File: src/rtl/fetch_stage.sv
// LC-3b instruction-fetch stage: owns the PC, issues imem reads and fills the IF/ID boundary.
// Handles decode stalls with a one-word skid buffer and redirects with flush.
module fetch_stage #(
  parameter logic [15:0] RESET_PC = 16'h0000
) (
  input  logic        clk,
  input  logic        reset,
  input  logic        stall,
  input  logic        redirect,
  input  logic [15:0] redirect_pc,
  output logic        imem_read,
  output logic [15:0] imem_address,
  input  logic        imem_resp,
  input  logic [15:0] imem_rdata,
  output logic [15:0] instruction,
  output logic [15:0] pc_out,
  output logic [15:0] pc_plus2,
  output logic        valid
);

  localparam int unsigned XLEN = 16;
  localparam logic [XLEN-1:0] PC_STEP = XLEN'(2);

  typedef enum logic [1:0] {
    FETCH   = 2'd0,
    HOLD    = 2'd1,
    DISCARD = 2'd2
  } state_t;

  state_t          state, state_d;
  logic [XLEN-1:0] pc, pc_d;
  logic [XLEN-1:0] buf_instr, buf_instr_d;
  logic [XLEN-1:0] buf_pc, buf_pc_d;
  logic [XLEN-1:0] tgt, tgt_d;
  logic [XLEN-1:0] instruction_d, pc_out_d, pc_plus2_d;
  logic            valid_d;
  logic [XLEN-1:0] redirect_tgt_c;

  assign redirect_tgt_c = {redirect_pc[XLEN-1:1], 1'b0};

  // Memory request is decoded from state so the address is stable until resp.
  assign imem_read    = !reset && (state == FETCH || state == DISCARD);
  assign imem_address = pc;

  // State and datapath registers.
  always_ff @(posedge clk) begin
    if (reset) begin
      state       <= FETCH;
      pc          <= {RESET_PC[XLEN-1:1], 1'b0};
      buf_instr   <= '0;
      buf_pc      <= '0;
      tgt         <= '0;
      instruction <= '0;
      pc_out      <= '0;
      pc_plus2    <= '0;
      valid       <= 1'b0;
    end else begin
      state       <= state_d;
      pc          <= pc_d;
      buf_instr   <= buf_instr_d;
      buf_pc      <= buf_pc_d;
      tgt         <= tgt_d;
      instruction <= instruction_d;
      pc_out      <= pc_out_d;
      pc_plus2    <= pc_plus2_d;
      valid       <= valid_d;
    end
  end

  // Next-state and next IF/ID contents; redirect outranks stall.
  always_comb begin
    state_d       = state;
    pc_d          = pc;
    buf_instr_d   = buf_instr;
    buf_pc_d      = buf_pc;
    tgt_d         = tgt;
    instruction_d = instruction;
    pc_out_d      = pc_out;
    pc_plus2_d    = pc_plus2;
    valid_d       = valid;

    unique case (state)
      FETCH: begin
        if (redirect) begin
          valid_d       = 1'b0;
          instruction_d = '0;
          if (imem_resp) begin
            pc_d = redirect_tgt_c;
          end else begin
            tgt_d   = redirect_tgt_c;
            state_d = DISCARD;
          end
        end else if (imem_resp) begin
          pc_d = pc + PC_STEP;
          if (stall) begin
            buf_instr_d = imem_rdata;
            buf_pc_d    = pc;
            state_d     = HOLD;
          end else begin
            instruction_d = imem_rdata;
            pc_out_d      = pc;
            pc_plus2_d    = pc + PC_STEP;
            valid_d       = 1'b1;
          end
        end else if (!stall) begin
          valid_d       = 1'b0;
          instruction_d = '0;
        end
      end

      HOLD: begin
        if (redirect) begin
          valid_d       = 1'b0;
          instruction_d = '0;
          pc_d          = redirect_tgt_c;
          state_d       = FETCH;
        end else if (!stall) begin
          instruction_d = buf_instr;
          pc_out_d      = buf_pc;
          pc_plus2_d    = buf_pc + PC_STEP;
          valid_d       = 1'b1;
          state_d       = FETCH;
        end
      end

      DISCARD: begin
        // IF/ID was flushed when the redirect arrived; keep it empty.
        valid_d       = 1'b0;
        instruction_d = '0;
        if (redirect) begin
          tgt_d = redirect_tgt_c;
        end
        if (imem_resp) begin
          pc_d    = redirect ? redirect_tgt_c : tgt;
          state_d = FETCH;
        end
      end

      default: begin
        state_d = FETCH;
      end
    endcase
  end

endmodule

File: config.mk
export PLATFORM = ihp-sg13g2
export DESIGN_NAME = fetch_stage
export DESIGN_NICKNAME = d
export VERILOG_FILES = /design/src/rtl/fetch_stage.sv
export SDC_FILE = /design/constraint.sdc
export NUM_CORES = 1
export LEC_CHECK = 0
export BUFFER_PORTS_ARGS = -buffer_cell sg13g2_buf_2
export CAP_MARGIN = 5
export CELL_PAD_IN_SITES_DETAIL_PLACEMENT = 1
export CELL_PAD_IN_SITES_GLOBAL_PLACEMENT = 2
export CORE_MARGIN = 25
export CORE_UTILIZATION = 38
export CTS_BUF_LIST = sg13g2_buf_16
export CTS_CLUSTER_DIAMETER = 120
export CTS_CLUSTER_SIZE = 5
export DETAILED_ROUTE_END_ITERATION = 7
export HOLD_SLACK_MARGIN = 0.08
export PLACE_DENSITY_LB_ADDON = 0.3
export SYNTH_ARGS = -nofsm -noshare
export SYNTH_HDL_FRONTEND = slang
export SYNTH_SLANG_ARGS = --single-unit
File: constraint.sdc
create_clock -name clk -period 1.3 [get_ports clk]
set_input_delay 0.195 -clock clk [delete_from_list [all_inputs] [get_ports clk]]
set_output_delay 0.195 -clock clk [all_outputs]
set_load 0.01 [all_outputs]
==> flow_summary_export.csv, run 1 <==
group,metric,value,unit
pwr,p_switching,0.002337,W
status,status,"complete, but fails checks",
timing,drv_fanout,1,
timing,slew_viol_final,0,
layout,seq_area,0.005592,mm^2
floorplanning,rows,46,
layout,nNetsFinal,1110,
floorplanning,start_util,38.50,%
floorplanning,coreArea,0.03046,mm^2
status,violations,"fanout limit",
yosys,synth_warnings,1,
clocking,clock_path_buffers,3,
detailed_routing,drt_iter0_drc,280,
layout,multi_input_area,0.005280,mm^2
placed_design,port_buffers,101,
timing,hold_slack,0.09483,ns
pwr,p_per_area,807.2,mW/mm^2
detailed_routing,drc,0,
pwr,power.internal,0.01077,W
grt,overflow,0,
floorplanning,tapCellCount,0,
worst_hold_path,hold_path.class,"in -> reg",
timing,tightest_slew,0.2655,ns
clocking,clkLatencyLatePin,0.29,ns
timing,setup_slack,0.06170,ns
pwr,pwr-share-clk,55.3,%
yosys,synth_seq_area_share,47.62,%
floorplanning,dieArea,0.05093,mm^2
layout,antennaDiodeCount,0,
critical_path,startpoint_type,"flop",
placed_design,post-place-ws,-0.05969,ns
pwr,leakage,895.7,nW
timing,post-route-min-period,1.238,ns
yosys,syn_avg_cell_area,15.49,um^2
detailed_routing,avgViaCountPerCell,5.606,
critical_path,path_class,"reg -> reg",
critical_path,path_common_cell,"nor2_1",
timing,max_freq,0.8076,GHz
pwr,power_frac_seq,38.3,%
yosys,synth-seq-cells,114,
yosys,syn_inst,757,
critical_path,cp_slowest_stage_delay,0.28,ns
floorplanning,die_w,225.7,um
critical_path,cpMaxStageDelayCell,"dfrbpq_1",
grt,grt_pass1_wl,46860,um
critical_path,crit_fanout,8,
critical_path,crit_arrival,1.41,ns
yosys,syn-cell-area,0.01173,mm^2
detailed_routing,wl,29680,um
placed_design,finalWeightedCongestion,0.5092,
layout,n_fill_cell,2089,
clocking,numCtsBuffers,49,
timing,period_share,95.25,%
timing,setup_violations,0,
pwr,peakVddDrop,0.01219,V
clocking,clkTransAtPathRegs,0.02,ns
grt,track_usage,7.929,%
critical_path,cp-startpoint,"state[0]",
grt,grt_pass1_vias,6772,
critical_path,required,1.47,ns
flow_run,drv_cap,0,
detailed_routing,first_pass_iters,4,
grt,antenna_found_initial,0,
pwr,sw_frac_of_total,17.83,%
layout,final_common_cell,"nand2_1",
timing,hold_viol_final,0,
detailed_routing,vias,6083,
placed_design,dp_hpwl,23600,um
clocking,cts.sinks,114,
floorplanning,die_h,225.7,um
critical_path,rr_startpoint,"state[0]",
layout,drive_gt1_share,21.20,%
layout,final_cell_mix,"nand2_1 (136), buf_2 (130), tiehi (114), dfrbpq_1 (110), a21oi_1 (82)",
grt,grt_max_degree,17,
pwr,combPwrFrac,6.4,%
floorplanning,pin_count,103,
yosys,synthDistinctLibCells,35,
worst_hold_path,hold_start,"redirect_pc[11]",
clocking,cts_root_buf,"buf_16",
clocking,cts_tree,"done",
detailed_routing,wl_per_cell,27.36,um
layout,syn2layout_area_growth,38.43,%
critical_path,worst_setup_path_end_kind,"flop",
clocking,htree_levels,5,
detailed_routing,antenna_left,0,
layout,final_util,53.29,%
timing,maxSlewHeadroom,89.41,%
timing,clock_skew,0.01358,ns
critical_path,crit_chain,"nand2b_1, buf_2, buf_4, mux2_1, nor2_1, a21oi_1, nor2_1",
## flip-flops by register name, indices dropped and copies added, names as in the netlist
| name | count |
|---|---|
| state | 2 |
| buf_pc | 16 |
| instruction | 16 |
| pc_plus2 | 15 |
| buf_instr | 16 |
| tgt | 16 |
| imem_address | 16 |
| pc_out | 16 |
| valid | 1 |
## cells by family (layout without fill, tap and decap cells)
group	after synthesis	after routing	synth area share (%)
xor+xnor	24	24	2.970
mux	8	8	1.238
compound gates	172	172	14.99
buf+inv	88	303	7.751
flops	114	114	47.62
simple gates	350	350	25.37
other cells	1	114	0.06188
## worst max-delay path, delay by kind of cell, from the launching register on
kind,cells,cell delay (ns)
AOI/OAI and AO/OA,1,0.06
and+or+nand+nor,3,0.37
muxes,1,0.14
DFF,1,0.28
buffers and inverters,2,0.26
## power groups by stage
stage	combinational, W	sequential (W)	clock (W)
floorplan	0.000470	0.00505	0
global placement	0.000790	0.00505	0
detailed placement	0.000812	0.00505	0
CTS	0.000836	0.00502	0.00731
global route	0.000945	0.00503	0.00752
finish	0.000837	0.00502	0.00725
## metal layers
metal   GRT usage (%)  vias to the layer above  wire length (um)
Metal1              -                     3215                 -
Metal2          20.00                     2812             16330
Metal3          12.43                       53             13000
Metal4         0.1115                        3               346
Metal5              0                        -                 7
## final timing paths
check	end	slack (ns)	cells after the start
worst max register to register	pc_plus2[1]	0.06	7
worst max-delay path	pc_plus2[1]	0.06	7
worst min register to register	tgt[0]	0.28	1
worst min-delay path	tgt[11]	0.09	3
## synth_stat cells
| library cell | count | share of area [%] |
|---|---|---|
| a21oi_1 | 82 | 6.3 |
| and2_1 | 14 | 1.1 |
| inv_1 | 15 | 0.70 |
| mux2_1 | 8 | 1.2 |
| nand4_1 | 10 | 0.93 |
| nand2_1 | 139 | 8.6 |
| a21o_1 | 3 | 0.32 |
| nand2b_1 | 14 | 1.1 |
| tiehi | 1 | 0.062 |
| or2_1 | 3 | 0.23 |
| nor2b_1 | 18 | 1.4 |
| and3_1 | 3 | 0.32 |
| nand2_2 | 1 | 0.093 |
| nor4_1 | 3 | 0.28 |
| nor4_2 | 1 | 0.19 |
| or3_1 | 1 | 0.11 |
| a21oi_2 | 1 | 0.12 |
| buf_8 | 11 | 2.2 |
| a221oi_1 | 33 | 4.1 |
| xnor2_1 | 11 | 1.4 |
| buf_4 | 5 | 0.62 |
| nand3b_1 | 6 | 0.65 |
| nand3_1 | 11 | 0.85 |
| nor3_2 | 13 | 1.8 |
| nor3_1 | 31 | 2.4 |
| and4_1 | 4 | 0.50 |
| buf_1 | 32 | 2.0 |
| o21ai_1 | 52 | 4.0 |
| nor2_1 | 77 | 4.8 |
| nor2_2 | 1 | 0.093 |
| dfrbpq_1 | 114 | 48 |
| xor2_1 | 13 | 1.6 |
| buf_16 | 1 | 0.39 |
| a22oi_1 | 1 | 0.092 |
| buf_2 | 24 | 1.9 |
## layout make-up
type	count	share of cell area, %
timing repair buffer	225	13.28
inverter	15	0.5029
tie	114	5.096
clock buffer	49	13.69
multi-input combinational	554	32.52
sequential	114	34.44
clock inverter	14	0.4694
## per-stage QoR
step | cells | TNS [ns] | power, W | area [um^2]
after floorplan | 870 | 0 | 0.005524 | 12550
after global placement | 1011 | 0 | 0.005835 | 13700
after detailed placement | 1011 | -0.3988 | 0.005863 | 13700
after CTS | 1082 | 0 | 0.01317 | 16150
after global routing | 1085 | -0.01022 | 0.01349 | 16240
final | 1085 | 0 | 0.01311 | 16240
## what timing repair did
action | in CTS | in global routing
hold endpoints to repair | 8 | 1
setup buffers | 0 | 2
pin swaps | 0 | 6
gates resized for setup | 5 | 17
setup endpoints to repair | 16 | 61
hold buffers | 8 | 1
(Power assumes the default switching activity.)
==> inputs of run 2 (changes only) <==
--- a/config.mk
+++ b/config.mk
@@ -15,6 +15,7 @@
 export CTS_CLUSTER_DIAMETER = 120
 export CTS_CLUSTER_SIZE = 5
 export DETAILED_ROUTE_END_ITERATION = 7
+export GPL_TIMING_DRIVEN = 0
 export HOLD_SLACK_MARGIN = 0.08
 export PLACE_DENSITY_LB_ADDON = 0.3
 export SYNTH_ARGS = -nofsm -noshare
==> flow_summary_export.csv, run 2 (synthesis gave the netlist of run 1 again) <==
group,metric,value,unit
layout,design_area,0.01728,mm^2
grt,grt_pass1_wl,51000,um
grt,overflow,0,
grt,grt_pass1_vias,6898,
pwr,fin_total_pwr,0.01332,W
timing,hold_viol_final,0,
clocking,clkLatencyLatePin,0.29,ns
flow_run,drv_cap,0,
detailed_routing,wl_metal2,18490,um
critical_path,required,1.47,ns
detailed_routing,wl_per_cell,30.31,um
critical_path,crit_arrival,1.48,ns
floorplanning,tapCellCount,0,
placed_design,placedCellCount,1013,
timing,slew_viol_final,0,
detailed_routing,dr_wl_metal4,936,um
layout,antennaDiodeCount,0,
timing,period_share,101.1,%
clocking,clock_path_buffers,3,
floorplanning,rows,46,
timing,post-route-min-period,1.314,ns
layout,syn2layout_area_growth,47.34,%
timing,rsz0062_at_grt,"true",
critical_path,crit_fanout,5,
pwr,leakage,848.2,nW
timing,setup_violations,1,
placed_design,dpl_cell_area,0.01376,mm^2
grt,antenna_found_initial,0,
grt,grt_max_degree,17,
layout,n_fill_cell,2048,
pwr,combPwrFrac,7.3,%
placed_design,dp_hpwl,26040,um
critical_path,path_class,"reg -> reg",
detailed_routing,wl,35010,um
timing,tightest_slew,0.2774,ns
status,status,"complete, but fails checks",
layout,final_util,56.72,%
floorplanning,coreArea,0.03046,mm^2
worst_hold_path,hold_path.class,"in -> reg",
timing,setup_slack,-0.01394,ns
placed_design,finalWeightedCongestion,0.5046,
grt,track_usage,8.928,%
floorplanning,die_h,225.7,um
detailed_routing,vias,6610,
floorplanning,pin_count,103,
clocking,numCtsBuffers,49,
critical_path,cp-startpoint,"imem_address[7]",
critical_path,worst_setup_path_end_kind,"flop",
clocking,cts_root_buf,"buf_16",
clocking,cts.sinks,114,
pwr,sw_frac_of_total,18.45,%
detailed_routing,drt_iter0_drc,389,
critical_path,startpoint_type,"flop",
detailed_routing,avgViaCountPerCell,5.723,
layout,seq_area,0.005610,mm^2
detailed_routing,first_pass_iters,5,
timing,clock_skew,0.005714,ns
detailed_routing,antenna_left,0,
layout,multi_input_area,0.005322,mm^2
clocking,htree_levels,5,
critical_path,rr_startpoint,"imem_address[7]",
pwr,power_frac_seq,37.9,%
layout,final_cells,1155,
layout,nNetsFinal,1180,
floorplanning,die_w,225.7,um
floorplanning,start_util,38.50,%
placed_design,port_buffers,98,
layout,drive_gt1_share,24.07,%
clocking,cts_tree,"done",
timing,maxSlewHeadroom,88.94,%
pwr,p_switching,0.002457,W
detailed_routing,drc,0,
status,violations,"fanout limit, setup timing",
worst_hold_path,hold_start,"redirect_pc[1]",
timing,max_freq,0.7611,GHz
timing,drv_fanout,1,
pwr,power.internal,0.01086,W
layout,final_cell_mix,"buf_2 (135), nand2_1 (133), tiehi (114), dfrbpq_1 (100), buf_1 (95)",
pwr,peakVddDrop,0.01655,V
clocking,clkTransAtPathRegs,0.02,ns
detailed_routing,wl_metal3,15550,um
layout,final_common_cell,"buf_2",
pwr,pwr-share-clk,54.8,%
pwr,p_per_area,770.8,mW/mm^2
floorplanning,dieArea,0.05093,mm^2
run 2: cell count changes in the layout (fill, tap and decap cells not counted), moves of 4 or more:
cell,delta
buf_1,+26
buf_2,+5
nor2_2,+4
buf_8,+14
buf_4,+9
nor2_1,-4
dlygate4sd3_1,+15
dfrbpq_2,+10
dfrbpq_1,-10
run 2: power by group through the flow:
stage	Combinational (W)	Sequential, W	Clock [W]
finish	0.000973	0.00504	0.00730
global route	0.00108	0.00506	0.00754
detailed placement	0.000834	0.00506	0
CTS	0.000919	0.00504	0.00732
global placement	0.000789	0.00506	0
floorplan	0.000470	0.00505	0
run 2: worst paths after layout:
path         cells past startpoint               end  slack, ns
min                              3            tgt[1]       0.11
max                              8  imem_address[12]      -0.01
max reg2reg                      8  imem_address[12]      -0.01
min reg2reg                      1            tgt[0]       0.28
run 2: per-stage QoR:
| stage | TNS (ns) | worst slack (ns) | hold WS [ns] |
|---|---|---|---|
| after detailed placement | -21.64 | -0.5599 | 0.2747 |
| after global routing | -0.5701 | -0.06779 | 0.08377 |
| after floorplan | 0 | 0.1303 | 0.2589 |
| after CTS | 0 | 0.003908 | 0.08094 |
| after global placement | -1.878 | -0.1612 | 0.2712 |
| final | -0.01394 | -0.01394 | 0.1062 |
run 2: worst max-delay path, stage by stage, from the launching register on:
cell	delay [ns]
dfrbpq_2	0.19
buf_8	0.07
nand4_1	0.13
buf_2	0.16
buf_1	0.09
nor3_2	0.17
a221oi_1	0.13
o21ai_1	0.12
and3_1	0.14
run 2: area by class of cell:
class	instances	area share (%)
clock buffer	49	12.86
clock inverter	14	0.4410
buffer	65	4.851
tie	114	4.788
multi-input combinational	554	30.80
timing repair buffer	230	13.32
sequential	114	32.47
inverter	15	0.4725
run 2: routing by layer:
| layer | global-route usage [%] | part of all wire [%] | up-vias |
|---|---|---|---|
| Metal5 | 0 | 0.097 | - |
| Metal4 | 0.06863 | 2.7 | 6 |
| Metal1 | - | - | 3336 |
| Metal3 | 14.46 | 44 | 117 |
| Metal2 | 21.98 | 53 | 3151 |
run 2: what timing repair did:
action / 4_1_cts / 5_1_grt
resized for setup: 61 / 46
endpoints found under the setup margin: 96 / 93
hold buffers: 22 / 2
endpoints found under the hold margin: 22 / 2
setup buffers: 18 / 45
pin swaps: 14 / 28
==> inputs of run 3 (changes only) <==
--- a/config.mk
+++ b/config.mk
@@ -5,12 +5,13 @@
 export SDC_FILE = /design/constraint.sdc
 export NUM_CORES = 1
 export LEC_CHECK = 0
+export ABC_AREA = 1
 export BUFFER_PORTS_ARGS = -buffer_cell sg13g2_buf_2
 export CAP_MARGIN = 5
 export CELL_PAD_IN_SITES_DETAIL_PLACEMENT = 1
 export CELL_PAD_IN_SITES_GLOBAL_PLACEMENT = 2
 export CORE_MARGIN = 25
-export CORE_UTILIZATION = 38
+export CORE_UTILIZATION = 37
 export CTS_BUF_LIST = sg13g2_buf_16
 export CTS_CLUSTER_DIAMETER = 120
 export CTS_CLUSTER_SIZE = 5
==> flow_summary_export.csv, run 3 <==
group,metric,value,unit
detailed_routing,drc,0,
detailed_routing,wl_per_cell,31.65,um
timing,post-route-min-period,1.715,ns
detailed_routing,drt_iter0_drc,400,
floorplanning,start_util,38.28,%
critical_path,required,1.46,ns
pwr,leakage,741.3,nW
clocking,htree_levels,5,
detailed_routing,wl_metal3,15690,um
placed_design,dpl_cell_area,0.01294,mm^2
critical_path,worst_setup_path_end_kind,"flop",
floorplanning,tapCellCount,0,
grt,grt_pass1_wl,48610,um
yosys,synth_seq_area_share,51.47,%
worst_hold_path,hold_start,"imem_rdata[11]",
yosys,synthDistinctLibCells,25,
floorplanning,die_h,221.2,um
timing,setup_violations,27,
timing,maxSlewHeadroom,88.50,%
worst_hold_path,hold_end,"buf_instr[11]",
placed_design,finalWeightedCongestion,0.5140,
yosys,synth.largest_area_cell,"dfrbpq_1",
clocking,clkLatencyLatePin,0.29,ns
clocking,cts_tree,"done",
critical_path,crit_arrival,1.87,ns
clocking,clock_path_buffers,3,
layout,drive_gt1_share,26.47,%
layout,final_common_cell,"buf_2",
detailed_routing,wl_metal2,18700,um
status,violations,"fanout limit, setup timing",
floorplanning,dieArea,0.04895,mm^2
detailed_routing,dr_wl_metal4,1605,um
yosys,ys_top_cells_by_count,"a21oi_1 (144), dfrbpq_1 (114), o21ai_1 (101)",
floorplanning,pin_count,103,
yosys,synth-seq-cells,114,
layout,multi_input_area,0.004679,mm^2
placed_design,dp_hpwl,25440,um
timing,hold_viol_final,0,
grt,grt_max_degree,17,
yosys,synth_top_area_share,51.47,%
timing,tightest_slew,0.2883,ns
yosys,synth_most_common_cell,"a21oi_1",
layout,antennaDiodeCount,0,
detailed_routing,antenna_left,0,
placed_design,port_buffers,99,
layout,final_cell_mix,"buf_2 (132), a21oi_1 (127), buf_1 (122), tiehi (114), dfrbpq_1 (106)",
pwr,p_per_area,807.8,mW/mm^2
clocking,numCtsBuffers,49,
yosys,synthTopCellsByArea,"dfrbpq_1 (51%), a21oi_1 (12%), o21ai_1 (8.4%)",
layout,n_fill_cell,1896,
timing,slew_viol_final,0,
yosys,syn-cell-area,0.01085,mm^2
timing,period_share,131.9,%
yosys,syn_inst,721,
timing,setup_slack,-0.4149,ns
clocking,cts.sinks,114,
worst_hold_path,hold_path_depth,3,
critical_path,r2r_slack,-0.41,ns
floorplanning,die_w,221.2,um
floorplanning,rows,44,
detailed_routing,vias,6648,
timing,rsz0062_at_grt,"true",
layout,syn2layout_area_growth,54.83,%
grt,antenna_found_initial,0,
critical_path,reg2reg_depth,11,
worst_hold_path,hold_path.class,"in -> reg",
layout,seq_area,0.005599,mm^2
critical_path,crit_fanout,4,
timing,max_freq,0.5831,GHz
detailed_routing,wl,35990,um
critical_path,timing.rr.end,"imem_address[14]",
clocking,clkTransAtPathRegs,0.02,ns
clocking,cts_root_buf,"buf_16",
flow_run,drv_cap,0,
detailed_routing,first_pass_iters,5,
timing,drv_fanout,1,
timing,setup-tns-final,-4.100,ns
yosys,synth_warnings,1,
yosys,syn_avg_cell_area,15.05,um^2
yosys,synth-main-ff-cell,"dfrbpq_1",
grt,overflow,0,
critical_path,rr_startpoint,"imem_address[2]",
timing,clock_skew,0.007104,ns
floorplanning,coreArea,0.02834,mm^2
critical_path,path_class,"reg -> reg",
layout,design_area,0.01680,mm^2
grt,track_usage,9.066,%
critical_path,startpoint_type,"flop",
detailed_routing,avgViaCountPerCell,5.847,
layout,nNetsFinal,1162,
grt,grt_pass1_vias,6628,
status,status,"complete, but fails checks",
pwr,peakVddDrop,0.01226,V
-- run 3: kinds of logic (layout without fill, tap and decap cells) --
family          Yosys count  after routing  synth area share [%]
buf+inv                 121            424                 7.174
xor+xnor                 10             10                 1.338
flops                   114            114                 51.47
simple gates            180            180                 13.48
other cells               1            114               0.06689
compound gates          295            295                 26.47
-- run 3: per-layer routing --
layer | up-vias | global-route usage, % | part of all wire [%]
Metal5 | - | 0 | 0
Metal4 | 0 | 0 | 4.5
Metal1 | 3287 | - | -
Metal3 | 171 | 14.78 | 44
Metal2 | 3190 | 22.26 | 52
-- run 3: critical path: stages (launching register included) --
cell,delay (ns)
dfrbpq_2,0.19
nand2_2,0.08
nor3_2,0.13
nand4_1,0.19
nor3_2,0.12
nand3_1,0.13
buf_1,0.11
nor3_2,0.16
xnor2_1,0.17
o21ai_1,0.17
nand2_1,0.09
a21oi_1,0.07
-- run 3: how the worst max path moves through the flow --
stage / from / endpoint / slack, ns / cells after the start
floorplan: imem_address[1] / imem_address[15] / -0.28 / 13
global placement: imem_address[3] / pc_plus2[14] / -0.63 / 10
detailed placement: redirect / tgt[10] / -0.88 / 10
CTS: imem_address[2] / pc_plus2[14] / -0.31 / 10
global route: imem_address[2] / imem_address[14] / -0.55 / 11
finish: imem_address[2] / imem_address[14] / -0.41 / 11
-- run 3: final cells by class --
cell class                      count  share of cell area, %
Tie cell                          114                  4.925
Timing Repair Buffer              242                  14.69
Multi-Input combinational cell    485                  27.85
Clock inverter                     14                 0.4536
Sequential cell                   114                  33.33
Buffer                             54                  3.046
Clock buffer                       49                  13.23
Inverter                           65                  2.473
-- run 3: repair_timing --
item,4_1_cts,5_1_grt
pin swaps,24,38
resized for setup,110,88
setup buffers,40,71
setup endpoints to repair,105,92
hold buffers,0,0
-- run 3: where the power goes --
group | total [W] | internal [W] | switching, W
combinational | 0.00112 | 0.000450 | 0.000668
sequential | 0.00514 | 0.00504 | 0.000102
clock | 0.00731 | 0.00548 | 0.00183
total | 0.0136 | 0.0110 | 0.00260
-- run 3: per-stage QoR --
step | utilization [%] | power (W) | cells | setup WS [ns] | hold slack (ns)
floorplan | - | 0.005616 | 834 | -0.2785 | 0.2670
global placement | 44.37 | 0.005970 | 933 | -0.6304 | 0.2776
detailed placement | 45.65 | 0.006038 | 983 | -0.8775 | 0.2805
CTS | 56.35 | 0.01343 | 1082 | -0.3067 | 0.09922
global route | 59.28 | 0.01392 | 1137 | -0.5545 | 0.1009
finish | 59.28 | 0.01357 | 1137 | -0.4149 | 0.1290
